## src/rtl/ps2_pkg.sv

```systemverilog
// rtl/ps2_pkg.sv - shared states, parity modes and parity check for the PS/2 frame receiver
package ps2_pkg;

  typedef enum logic [1:0] {
    S_IDLE   = 2'd0,
    S_DATA   = 2'd1,
    S_PARITY = 2'd2,
    S_STOP   = 2'd3
  } state_e;

  localparam int PARITY_NONE = 0;
  localparam int PARITY_ODD  = 1;
  localparam int PARITY_EVEN = 2;

  // data is zero-extended by the caller; padding zeros do not change the XOR
  function automatic logic parity_ok(input logic [15:0] data, input logic p, input int mode);
    logic x;
    x = (^data) ^ p;
    case (mode)
      PARITY_ODD:  return x;
      PARITY_EVEN: return !x;
      default:     return 1'b1;
    endcase
  endfunction

endpackage

```

## src/rtl/ps2_frame_receiver_if.sv

```systemverilog
// rtl/ps2_frame_receiver_if.sv - valid/ready word output of the frame receiver
interface ps2_frame_receiver_if #(
  parameter int DATA_WIDTH = 8
);
  logic [DATA_WIDTH-1:0] rx_data;
  logic                  rx_valid;
  logic                  rx_ready;

  modport master (output rx_data, output rx_valid, input rx_ready);
  modport slave  (input rx_data, input rx_valid, output rx_ready);
endinterface

```

## src/rtl/ps2_rx_timeout.sv

```systemverilog
// rtl/ps2_rx_timeout.sv - saturating mid-frame inactivity counter
module ps2_rx_timeout #(
  parameter int TIMEOUT_CYCLES = 2000
) (
  input  logic clk,
  input  logic reset,
  input  logic clear,
  input  logic enable,
  output logic expire
);
  localparam int CW = $clog2(TIMEOUT_CYCLES + 1);

  logic [CW-1:0] cnt_q, cnt_d;

  always_comb begin
    cnt_d = cnt_q;
    if (clear || !enable) begin
      cnt_d = '0;
    end else if (cnt_q != CW'(TIMEOUT_CYCLES)) begin
      cnt_d = cnt_q + CW'(1);
    end
  end

  // fires in the cycle whose edge would bring the count to TIMEOUT_CYCLES; a strobe wins
  assign expire = enable && !clear && (cnt_q == CW'(TIMEOUT_CYCLES - 1));

  always_ff @(posedge clk) begin
    if (reset) begin
      cnt_q <= '0;
    end else begin
      cnt_q <= cnt_d;
    end
  end

endmodule

```

## src/rtl/ps2_frame_receiver.sv

```systemverilog
// rtl/ps2_frame_receiver.sv - start/data/parity/stop frame receiver with error reporting
module ps2_frame_receiver
  import ps2_pkg::*;
#(
  parameter int DATA_WIDTH     = 8,
  parameter int PARITY_MODE    = PARITY_ODD,
  parameter int STOP_BITS      = 1,
  parameter int TIMEOUT_CYCLES = 2000
) (
  input  logic                 clk,
  input  logic                 reset,
  input  logic                 sample_en,
  input  logic                 data_in,
  ps2_frame_receiver_if.master rx_if,
  output logic                 busy,
  output logic                 parity_err,
  output logic                 framing_err,
  output logic                 timeout_err,
  output logic                 overrun
);
  localparam int BW = $clog2(DATA_WIDTH + 1);

  state_e                state_q, state_d;
  logic [BW-1:0]         bit_cnt_q, bit_cnt_d;
  logic [DATA_WIDTH-1:0] shift_q, shift_d;
  logic [DATA_WIDTH-1:0] rx_data_q, rx_data_d;
  logic [1:0]            stop_cnt_q, stop_cnt_d;
  logic                  par_q, par_d;
  logic                  rx_valid_q, rx_valid_d;
  logic                  parity_err_q, parity_err_d;
  logic                  framing_err_q, framing_err_d;
  logic                  timeout_err_q, timeout_err_d;
  logic                  overrun_q, overrun_d;
  logic                  expire;
  logic                  accept;
  logic                  deliver;
  logic [15:0]           data_ext;

  ps2_rx_timeout #(
    .TIMEOUT_CYCLES(TIMEOUT_CYCLES)
  ) u_timeout (
    .clk    (clk),
    .reset  (reset),
    .clear  (sample_en),
    .enable (state_q != S_IDLE),
    .expire (expire)
  );

  assign accept = rx_valid_q && rx_if.rx_ready;

  always_comb begin
    data_ext                 = '0;
    data_ext[DATA_WIDTH-1:0] = shift_q;
  end

  always_comb begin
    state_d       = state_q;
    bit_cnt_d     = bit_cnt_q;
    shift_d       = shift_q;
    stop_cnt_d    = stop_cnt_q;
    par_d         = par_q;
    rx_data_d     = rx_data_q;
    rx_valid_d    = rx_valid_q;
    parity_err_d  = 1'b0;
    framing_err_d = 1'b0;
    timeout_err_d = 1'b0;
    overrun_d     = 1'b0;
    deliver       = 1'b0;

    if (accept) begin
      rx_valid_d = 1'b0;
    end

    if (expire) begin
      state_d       = S_IDLE;
      timeout_err_d = 1'b1;
    end else if (sample_en) begin
      case (state_q)
        S_IDLE: begin
          if (!data_in) begin
            state_d    = S_DATA;
            bit_cnt_d  = '0;
            stop_cnt_d = '0;
            shift_d    = '0;
          end
        end
        S_DATA: begin
          // LSB arrives first and ends up at bit 0 after DATA_WIDTH shifts
          shift_d                 = shift_q >> 1;
          shift_d[DATA_WIDTH-1]   = data_in;
          bit_cnt_d               = bit_cnt_q + BW'(1);
          if (bit_cnt_q == BW'(DATA_WIDTH - 1)) begin
            state_d = (PARITY_MODE == PARITY_NONE) ? S_STOP : S_PARITY;
          end
        end
        S_PARITY: begin
          par_d   = data_in;
          state_d = S_STOP;
        end
        S_STOP: begin
          if (!data_in) begin
            framing_err_d = 1'b1;
            state_d       = S_IDLE;
          end else if (stop_cnt_q == 2'(STOP_BITS - 1)) begin
            state_d = S_IDLE;
            if (!parity_ok(data_ext, par_q, PARITY_MODE)) begin
              parity_err_d = 1'b1;
            end else begin
              deliver = 1'b1;
            end
          end else begin
            stop_cnt_d = stop_cnt_q + 2'd1;
          end
        end
        default: state_d = S_IDLE;
      endcase
    end

    // a same-cycle accept frees the output register for the new word
    if (deliver) begin
      if (!rx_valid_q || accept) begin
        rx_data_d  = shift_q;
        rx_valid_d = 1'b1;
      end else begin
        overrun_d = 1'b1;
      end
    end
  end

  always_ff @(posedge clk) begin
    if (reset) begin
      state_q       <= S_IDLE;
      bit_cnt_q     <= '0;
      shift_q       <= '0;
      stop_cnt_q    <= '0;
      par_q         <= 1'b0;
      rx_data_q     <= '0;
      rx_valid_q    <= 1'b0;
      parity_err_q  <= 1'b0;
      framing_err_q <= 1'b0;
      timeout_err_q <= 1'b0;
      overrun_q     <= 1'b0;
    end else begin
      state_q       <= state_d;
      bit_cnt_q     <= bit_cnt_d;
      shift_q       <= shift_d;
      stop_cnt_q    <= stop_cnt_d;
      par_q         <= par_d;
      rx_data_q     <= rx_data_d;
      rx_valid_q    <= rx_valid_d;
      parity_err_q  <= parity_err_d;
      framing_err_q <= framing_err_d;
      timeout_err_q <= timeout_err_d;
      overrun_q     <= overrun_d;
    end
  end

  assign rx_if.rx_data  = rx_data_q;
  assign rx_if.rx_valid = rx_valid_q;
  assign busy           = (state_q != S_IDLE);
  assign parity_err     = parity_err_q;
  assign framing_err    = framing_err_q;
  assign timeout_err    = timeout_err_q;
  assign overrun        = overrun_q;

endmodule

```

## src/flat_wrapper.sv

```systemverilog
// flat-port wrapper written by rule: the top's interface ports become plain ports
module ps2_frame_receiver_flat import ps2_pkg::*;
#(
  parameter int DATA_WIDTH     = 8,
  parameter int PARITY_MODE    = PARITY_ODD,
  parameter int STOP_BITS      = 1,
  parameter int TIMEOUT_CYCLES = 2000
)
  (clk, reset, sample_en, data_in, busy, parity_err, framing_err, timeout_err, overrun, rx_if_rx_data, rx_if_rx_valid, rx_if_rx_ready);
  ps2_frame_receiver_if #(.DATA_WIDTH(DATA_WIDTH)) rx_if_i ();
  input  logic clk;
  input  logic reset;
  input  logic sample_en;
  input  logic data_in;
  output logic busy;
  output logic parity_err;
  output logic framing_err;
  output logic timeout_err;
  output logic overrun;
  output wire logic [$bits(rx_if_i.rx_data)-1:0] rx_if_rx_data;
  output wire logic [$bits(rx_if_i.rx_valid)-1:0] rx_if_rx_valid;
  input wire logic [$bits(rx_if_i.rx_ready)-1:0] rx_if_rx_ready;
  assign rx_if_rx_data = rx_if_i.rx_data;
  assign rx_if_rx_valid = rx_if_i.rx_valid;
  assign rx_if_i.rx_ready = rx_if_rx_ready;
  ps2_frame_receiver #(.DATA_WIDTH(DATA_WIDTH), .PARITY_MODE(PARITY_MODE), .STOP_BITS(STOP_BITS), .TIMEOUT_CYCLES(TIMEOUT_CYCLES)) u_core (.clk(clk), .reset(reset), .sample_en(sample_en), .data_in(data_in), .rx_if(rx_if_i), .busy(busy), .parity_err(parity_err), .framing_err(framing_err), .timeout_err(timeout_err), .overrun(overrun));
endmodule
```

## config.mk

```make
export PLATFORM = asap7
export DESIGN_NAME = ps2_frame_receiver_flat
export DESIGN_NICKNAME = d
export VERILOG_FILES = /design/src/rtl/ps2_pkg.sv /design/src/rtl/ps2_frame_receiver_if.sv /design/src/rtl/ps2_rx_timeout.sv /design/src/rtl/ps2_frame_receiver.sv /design/src/flat_wrapper.sv
export SDC_FILE = /design/constraint.sdc
export NUM_CORES = 1
export LEC_CHECK = 0
export ABC_AREA = 1
export BUFFER_PORTS_ARGS = -buffer_cell BUFx4_ASAP7_75t_R
export CORE_MARGIN = 1
export CORE_UTILIZATION = 60
export CORNER = BC
export CTS_CLUSTER_DIAMETER = 50
export DETAILED_ROUTE_END_ITERATION = 8
export GPL_ROUTABILITY_DRIVEN = 0
export GPL_TIMING_DRIVEN = 0
export HOLD_SLACK_MARGIN = 15.0
export PLACE_DENSITY = 0.83
export SLEW_MARGIN = 20
export SYNTH_ARGS = -nofsm -noshare
export SYNTH_HDL_FRONTEND = slang
export SYNTH_HIERARCHICAL = 1
export SYNTH_MINIMUM_KEEP_SIZE = 0
export SYNTH_SLANG_ARGS = --single-unit
```

## constraint.sdc

```tcl
# times in ps, capacitances in fF
create_clock -name clk -period 770 [get_ports clk]
set_input_delay 115.5 -clock clk [delete_from_list [all_inputs] [get_ports clk]]
set_output_delay 115.5 -clock clk [all_outputs]
set_load 3 [all_outputs]
```

==> key figures, run 1 <==
Clock network
  • Clk Latency, worst-skew pair: between 40 and 50 ps
  • CTS H-tree lvls: 2
  • CTS Root Cell: BUFx2
  • Sink Count: 41
  • Post-CTS Setup Bufs: 0
  • Post_cts resized: 0
  • CTS tree: built
  • Clock slew at reported path FFs: approximately 30 ps
  • Hold_buf cts: 0
  • CTS buffer count: 5
  • Max clock buf depth: 2

Final layout
  • Final nets: around 290
  • Fillers: 302
  • Util after Layout: 0.720
  • Diode count: 0
  • Share of layout cells above drive strength 1: 0.254
  • Area growth, synth to finish: 13.4%
  • Area of the multi-input gates: 17.8 um^2
  • Design area: around 37 um^2
  • Storage cell area: around 12 um^2

STA
  • Unrepaired setup endpoints after global routing: false
  • Worst slew margin: 0.841
  • F_max: between 3000 and 4000 MHz
  • Final Hold Viols: 0
  • Final TNS setup: 0 ps
  • Endpoints failing setup: 0
  • Final worst slack: 492 ps
  • Max-slew violation count: 0
  • Fin Clk Skew: between 4 and 5 ps
  • Worst slew pin tran: approximately 51 ps
  • Fin Hold WS: between 30 and 40 ps
  • Final Critical Period: 278 ps
  • Post-route clock period utilization: 0.361

Logic synthesis
  • Cell Area, Synth: 32.5 um^2
  • Seq cells post-synth: 41
  • Most frequent cells after synthesis: 45 x INVx1, 41 x DFFHQNx1, 24 x NAND2x1
  • Top_reg_cell synth: DFFHQNx1
  • Post-synthesis cell count: around 260
  • Share of flip-flops with an asynchronous set or reset: 0
  • Post-synthesis cell type count: 30
  • Area share of the largest cell type after synthesis: 0.368
  • Syn. warnings: 34
  • Synth top area cells: DFFHQNx1 37%, NAND2x1 6.5%, INVx1 6.1%
  • Seq/Total Area, Yosys: 0.368
  • Most common cell in the netlist: INVx1
  • Area leader, netlist: DFFHQNx1
  • Syn Area/Cell: ~0.13 um^2
  • Syn Nets: roughly 260

Placed design
  • Placed Instance Area: 35.8 um^2
  • Place WS: about 450 ps
  • I/O Buffers: 18
  • Hpwl dp: roughly 370 um

Power and ir drop
  • Register share of total power: 0.506
  • Clock power share: 0.352
  • Pwr/cell area: between 4000 and 5000 nW/um^2
  • Worst VDD drop: about 0.0011 V
  • Comb pwr share: 0.142
  • NetSw: roughly 0.000045 W
  • Switch share: 0.269
  • Static leakage: roughly 23 nW
  • Internal power: 0.000121 W

Critical path
  • Startpoint types: input pin
  • Slowest CP cell: AND3x1
  • Critical path arrival: slightly above 300 ps
  • Cell breakdown of the critical path: BUFx4 -> INVx1 -> AND4x1 -> AND3x1 -> NOR2x1 -> INVx1 -> NOR2x1 -> AND2x2 -> INVx1 -> AO32x1 -> AND2x2
  • CP delay by family, top: simple AND/OR/NAND/NOR gates
  • Most used cell, CP: INVx1
  • Worst Path Required: roughly 800 ps
  • Critical path fanouts, max: 8
  • CP peak stage delay: between 20 and 30 ps
  • WS Path Type: in -> reg
  • Critical Path End Type: flop
  • Buf+Inv Stages, Crit Path: 4

Routing
  • WL per Instance: 1.40 um
  • Vias per std cell: ~6.1
  • Drc violations: 0
  • M3 Wirelength: between 200 and 250 um
  • Via count: a little over 2000
  • TritonRoute pass-1 iters: 2
  • DRT M2 WL: ~190 um
  • DRT iter0 DRCs: about 40
  • Final WL: about 470 um
  • M4 wire length: ~38 um
  • Antenna-violating nets left: 0

Floorplanning
  • I/O pin count: 19
  • Die area: about 90 um^2
  • Initial Utilization: 0.635
  • Row Count: 26
  • Die Ht: around 9.4 um
  • Chip width: between 9 and 10 um
  • Core area: about 51 um^2

Global route
  • First-pass GRT wire length: about 800 um
  • Vias in the first global route: 1964
  • Grt total ovfl: 0
  • GRT Util Overall: 0.0712
  • Largest net degree at the start of global routing: 14

Worst hold path
  • Worst min path class: reg -> reg

Outcome
  • Status: complete, no violations

Flow run
  • Maxcap violations: 0
## through the flow
step	cells	total power, W
floorplan	257	0.000107
global placement	327	0.000111
detailed placement	327	0.000111
CTS	335	0.000167
global route	335	0.000170
finish	335	0.000166
## metal layers
metal / GRT usage / part of all wire
M4: 0.0253 / 0.081
M5: 0.0210 / 0.021
M6: 0 / 0
M3: 0.144 / 0.49
M2: 0.155 / 0.40
M7: 0 / 0
## placed cells by master, fill, tap and decap left out, drive strengths merged
master  instances
AO32            1
INV            49
AND2           15
NAND3          11
OAI21          15
AO21            4
BUF            30
NOR2           25
AO22            7
NOR3            1
OA21            4
XNOR2           2
OA211           4
NAND2          26
DFFHQN         41
AND4            4
AND3           22
XOR2            6
OR2             1
AOI21          15
## sequential cells by signal, summed over array words and instances, names as in the netlist
register and cells:
u_core/shift_q 8, u_core/u_timeout/cnt_q 11, u_core/stop_cnt_q 2, u_core/framing_err 1
u_core/rx_if.rx_valid 1, u_core/parity_err 1, u_core/rx_if.rx_data 8, u_core/bit_cnt_q 4
u_core/state_q 2, u_core/par_q 1, u_core/timeout_err 1, u_core/overrun 1
## final cells by class
cell class,instances,area share
Multi-Input combinational cell,163,0.484
Sequential cell,41,0.325
Inverter,48,0.0606
Timing Repair Buffer,18,0.0499
Tap cell,52,0.0412
Clock buffer,7,0.0249
Buffer,5,0.0131
Clock inverter,1,0.00198
## kinds of logic (layout without fill, tap and decap cells)
kind of cell | after synthesis | after routing | share of synthesized area
simple gates | 105 | 105 | 0.330
buf+inv | 53 | 79 | 0.0835
compound gates | 50 | 50 | 0.177
flops | 41 | 41 | 0.368
xor+xnor | 8 | 8 | 0.0413
## power groups by stage
stage	clock network (W)	logic (W)	registers, W
floorplan	0	0.0000200	0.0000871
global placement	0	0.0000234	0.0000873
detailed placement	0	0.0000235	0.0000873
CTS	0.0000590	0.0000236	0.0000841
global route	0.0000612	0.0000246	0.0000842
finish	0.0000584	0.0000236	0.0000841
## final timing paths
path	start	cells past startpoint	slack, ps	endpoint
max	sample_en	11	492	u_core/shift_q[7]
min	u_core/u_timeout/cnt_q[7]	1	38	u_core/u_timeout/cnt_q[7]
max reg2reg	u_core/state_q[1]	12	497	u_core/shift_q[7]
min reg2reg	u_core/u_timeout/cnt_q[7]	1	38	u_core/u_timeout/cnt_q[7]
Note: power is estimated with default switching activity, not from simulation.
==> inputs of run 2 (changes only) <==
- ABC_AREA: 1 -> 0
- CORE_UTILIZATION: 60 -> 53
- PLACE_DENSITY: 0.83 -> 0.79
- clock period: 770 -> 250 ps (I/O delays scaled with it)
==> key figures, run 2 <==
Critical path
  • Most used cell, CP: AND3x1 (was INVx1)
  • Critical path arrival: 273 ps (was 310 ps)
  • WS Path Type: reg -> reg (was in -> reg)
  • Slowest CP cell: DFFHQNx1 (was AND3x1)
  • FF-to-FF setup slack: 8 ps (was 497 ps)
  • Worst Path Required: 281 ps (was 801 ps)
  • CP delay by family, top: simple AND/OR/NAND/NOR gates (unchanged)
  • R2r startpoint: u_core/state_q[0] (was u_core/state_q[1])
  • Critical Path End Type: flop (unchanged)
  • Buf+Inv Stages, Crit Path: 2 (was 4)
  • Worst R2R Path Depth: 10 (was 12)
  • CP peak stage delay: 40 ps (was 26 ps)
  • Critical path fanouts, max: 9 (was 8)
  • Startpoint types: flop (was input pin)
  • Cell breakdown of the critical path: BUFx4f -> NAND2x2 -> AND3x1 -> AND5x2 -> INVx2 -> AND3x4 -> OA21x2 -> NAND2x1 -> XOR2x2 -> AND3x1 (was BUFx4 -> INVx1 -> AND4x1 -> AND3x1 -> NOR2x1 -> INVx1 -> NOR2x1 -> AND2x2 -> INVx1 -> AO32x1 -> AND2x2)
  • Reg2reg end: u_core/bit_cnt_q[1] (was u_core/shift_q[7])

Power and ir drop
  • Comb pwr share: 0.076 (was 0.142)
  • Worst VDD drop: 0.00312 V (was 0.00107 V)
  • NetSw: 0.000102 W (was 0.0000446 W)
  • Clock power share: 0.370 (was 0.352)
  • Register share of total power: 0.554 (was 0.506)
  • Internal power: 0.000349 W (was 0.000121 W)
  • Static leakage: 23.6 nW (was 22.9 nW)
  • Pwr/cell area: 12700 nW/um^2 (was 4510 nW/um^2)
  • Switch share: 0.226 (was 0.269)

Worst hold path
  • Worst Hold End: u_core/u_timeout/cnt_q[9] (was u_core/u_timeout/cnt_q[7])
  • Hold wc startpoint: reset (was u_core/u_timeout/cnt_q[7])
  • Hold Crit Depth: 3 (was 1)
  • Worst min path class: in -> reg (was reg -> reg)

STA
  • F_max: 4140 MHz
  • Fin Clk Skew: 3.07 ps (was 4.26 ps)
  • Worst slew pin tran: 48.4 ps (was 51.0 ps)
  • Final worst slack: 8.46 ps (was 492 ps)
  • Worst slew margin: 0.849 (was 0.841)
  • Max-slew violation count: 0 (unchanged)
  • Final Critical Period: approximately 240 ps
  • Post-route clock period utilization: 0.966
  • Endpoints failing setup: 0 (unchanged)
  • Unrepaired setup endpoints after global routing: false (unchanged)
  • Final Hold Viols: 0 (unchanged)

Logic synthesis
  • Post-synthesis xor/xnor area fraction: 0.0672 (was 0.0413)
  • Simple-gate share of the synthesized area: 0.228 (was 0.330)
  • Seq cells post-synth: 41 (unchanged)
  • Most common cell in the netlist: DFFHQNx1 (was INVx1)
  • Post-synthesis adder-cell area fraction: 0 (unchanged)
  • Post-synthesis cell type count: 30 (unchanged)
  • Share of flip-flops with an asynchronous set or reset: 0 (unchanged)
  • Most frequent cells after synthesis: 41 x DFFHQNx1, 40 x INVx1, 15 x AO21x1 (was 45 x INVx1, 41 x DFFHQNx1, 24 x NAND2x1)
  • Top_reg_cell synth: DFFHQNx1 (unchanged)
  • Main combinational cell family by area after synthesis: simple AND/OR/NAND/NOR gates (unchanged)
  • Seq/Total Area, Yosys: 0.399 (was 0.368)
  • Syn Nets: 230 (was 262)
  • Area share of the largest cell type after synthesis: 0.399 (was 0.368)
  • Synth top area cells: DFFHQNx1 40%, INVx1 5.8%, AO21x1 4.4% (was DFFHQNx1 37%, NAND2x1 6.5%, INVx1 6.1%)
  • Syn Area/Cell: 0.133 um^2 (was 0.126 um^2)
  • Post-synthesis cell count: 225 (was 257)
  • Compound-Gate Fraction of Synth Area: 0.201 (was 0.177)
  • Area leader, netlist: DFFHQNx1 (unchanged)
  • Syn. warnings: 34 (unchanged)
  • Cell Area, Synth: 30.0 um^2 (was 32.5 um^2)

Routing
  • TritonRoute pass-1 iters: 4 (was 2)
  • WL per Instance: 1.42 um (was 1.40 um)
  • Via count: 1897 (was 2052)
  • DRT iter0 DRCs: 23 (was 41)
  • Antenna-violating nets left: 0 (unchanged)
  • Vias per std cell: 6.04 (was 6.13)
  • Drc violations: 0 (unchanged)
  • Final WL: 445 um (was 470 um)

Final layout
  • Most common cell after layout, fill and taps aside: INVx1 (unchanged)
  • Largest Register: u_core/u_timeout/cnt_q (unchanged)
  • Diode count: 0 (unchanged)
  • Final nets: 264 (was 287)
  • Area growth, synth to finish: 18.4% (was 13.4%)
  • Share of layout cells above drive strength 1: 0.392 (was 0.254)
  • Largest register FFs: 11 (unchanged)
  • Non-filler instance count after layout: 314 (was 335)
  • Util after Layout: 0.653 (was 0.720)
  • Commonest cells after routing, fill and taps aside: 38 x INVx1, 37 x DFFHQNx1, 17 x BUFx4, 15 x AO21x1, 13 x AND2x2 (was 45 x INVx1, 41 x DFFHQNx1, 24 x NAND2x1, 21 x AND3x1)

Floorplanning
  • Die area: 90.6 um^2 (was 87.6 um^2)
  • Row Count: 27 (was 26)
  • Core area: 54.3 um^2 (was 51.2 um^2)
  • Chip width: 9.52 um (was 9.36 um)
  • I/O pin count: 19 (unchanged)
  • Die Ht: 9.52 um (was 9.36 um)
  • Initial Utilization: 0.552 (was 0.635)

Outcome
  • Status: complete, no violations (unchanged)

Global route
  • GRT Util Overall: 0.0660 (was 0.0712)
  • Largest net degree at the start of global routing: 13 (was 14)
  • Grt total ovfl: 0 (unchanged)
  • Vias in the first global route: 1791 (was 1964)
  • First-pass GRT wire length: 772 um (was 820 um)

Clock network
  • CTS H-tree lvls: 2 (unchanged)
  • CTS Root Cell: BUFx2 (unchanged)
  • Clock slew at reported path FFs: 26 ps (was 30 ps)
  • CTS buffer count: 5 (unchanged)
  • CTS tree: built (unchanged)
  • Clk Latency, worst-skew pair: 39 ps (was 41 ps)
  • Sink Count: 41 (unchanged)
  • Max clock buf depth: 2 (unchanged)

Placed design
  • Hpwl dp: 317 um (was 366 um)
  • I/O Buffers: 17 (was 18)
  • Placed cells: 296 (was 327)
  • Place WS: -14.3 ps (was 446 ps)

Flow run
  • Maxcap violations: 0 (unchanged)
[run 2: changes by cell type in the layout (fill, tap and decap cells not counted), moves of 8 or more]
cell,delta
NAND2x1,-17
AOI21x1,-15
AND3x1,-13
AO21x1,+11
NOR2x1,-11
NAND3x1,-10
OAI21x1,-10
BUFx3,+9
OAI22x1,+9
OR3x1,+8
[run 2: cell type report]
class | count | area [um^2]
buffer | 12 | 1.33
timing repair buffer | 27 | 2.60
clock buffer | 8 | 0.904
inverter | 42 | 1.90
fill | 285 | 18.9
tap | 54 | 1.57
multi-input combinational | 130 | 15.2
sequential | 41 | 12.0
[run 2: logic make-up after synthesis]
logic type	after synthesis
compound gates	50
xor+xnor	12
buf+inv	54
flops	41
simple gates	68
[run 2: power groups by stage]
stage | Clock (W) | Combinational (W) | Sequential (W)
2_1_floorplan | 0 | 0.0000260 | 0.000259
4_1_cts | 0.000169 | 0.0000334 | 0.000249
6_report | 0.000167 | 0.0000342 | 0.000250
5_1_grt | 0.000174 | 0.0000355 | 0.000250
3_5_place_dp | 0 | 0.0000314 | 0.000260
3_3_place_gp | 0 | 0.0000314 | 0.000260
[run 2: worst reg2reg max path, delay by kind of cell (launching register included)]
family / cells / stage delay, ps
AO/OA/AOI/OAI: 1 / 17
XOR/XNOR: 1 / 25
flip-flops: 1 / 40
buffers and inverters: 2 / 30
AND/OR/NAND/NOR: 6 / 122
[run 2: stage by stage]
stage	setup TNS, ps	total power [W]	hold slack, ps	instance area [um^2]
after global placement	-119	0.000291	47.3	33.4
after global routing	0	0.000459	21.2	35.5
after CTS	0	0.000452	21.6	35.1
after detailed placement	-137	0.000291	46.9	33.4
final	0	0.000451	22.3	35.5
after floorplan	0	0.000285	44.8	30.1
[run 2: how the worst max path moves through the flow]
| stage | cells past startpoint | slack, ps | endpoint | startpoint |
|---|---|---|---|---|
| 5_1_grt | 11 | 1 | u_core/bit_cnt_q[1] | u_core/u_timeout/cnt_q[1] |
| 4_1_cts | 9 | 0.4 | u_core/bit_cnt_q[1] | u_core/u_timeout/cnt_q[6] |
| 2_1_floorplan | 12 | 1 | u_core/bit_cnt_q[2] | u_core/u_timeout/cnt_q[1] |
| 3_3_place_gp | 9 | -12 | u_core/rx_if.rx_data[1] | u_core/u_timeout/cnt_q[0] |
| 6_report | 10 | 8 | u_core/bit_cnt_q[1] | u_core/state_q[0] |
| 3_5_place_dp | 9 | -14 | u_core/rx_if.rx_data[7] | u_core/u_timeout/cnt_q[0] |
[run 2: layer usage]
metal / global-route usage / up-vias / routed length [um]
M6: 0 / 0 / 0
M1: - / 809 / -
M4: 0.0262 / 11 / 32
M3: 0.134 / 61 / 225
M7: 0 / - / 0
M2: 0.141 / 1016 / 177
M5: 0.0202 / 0 / 10
[run 2: what timing repair did]
item / CTS / global route
pin swaps: 1 / 5
cloned: 1 / 0
setup buffers: 5 / 4
endpoints found under the setup margin: 11 / 16
hold buffers: 0 / 0
endpoints found under the hold margin: 0 / 0
gates resized for setup: 7 / 2
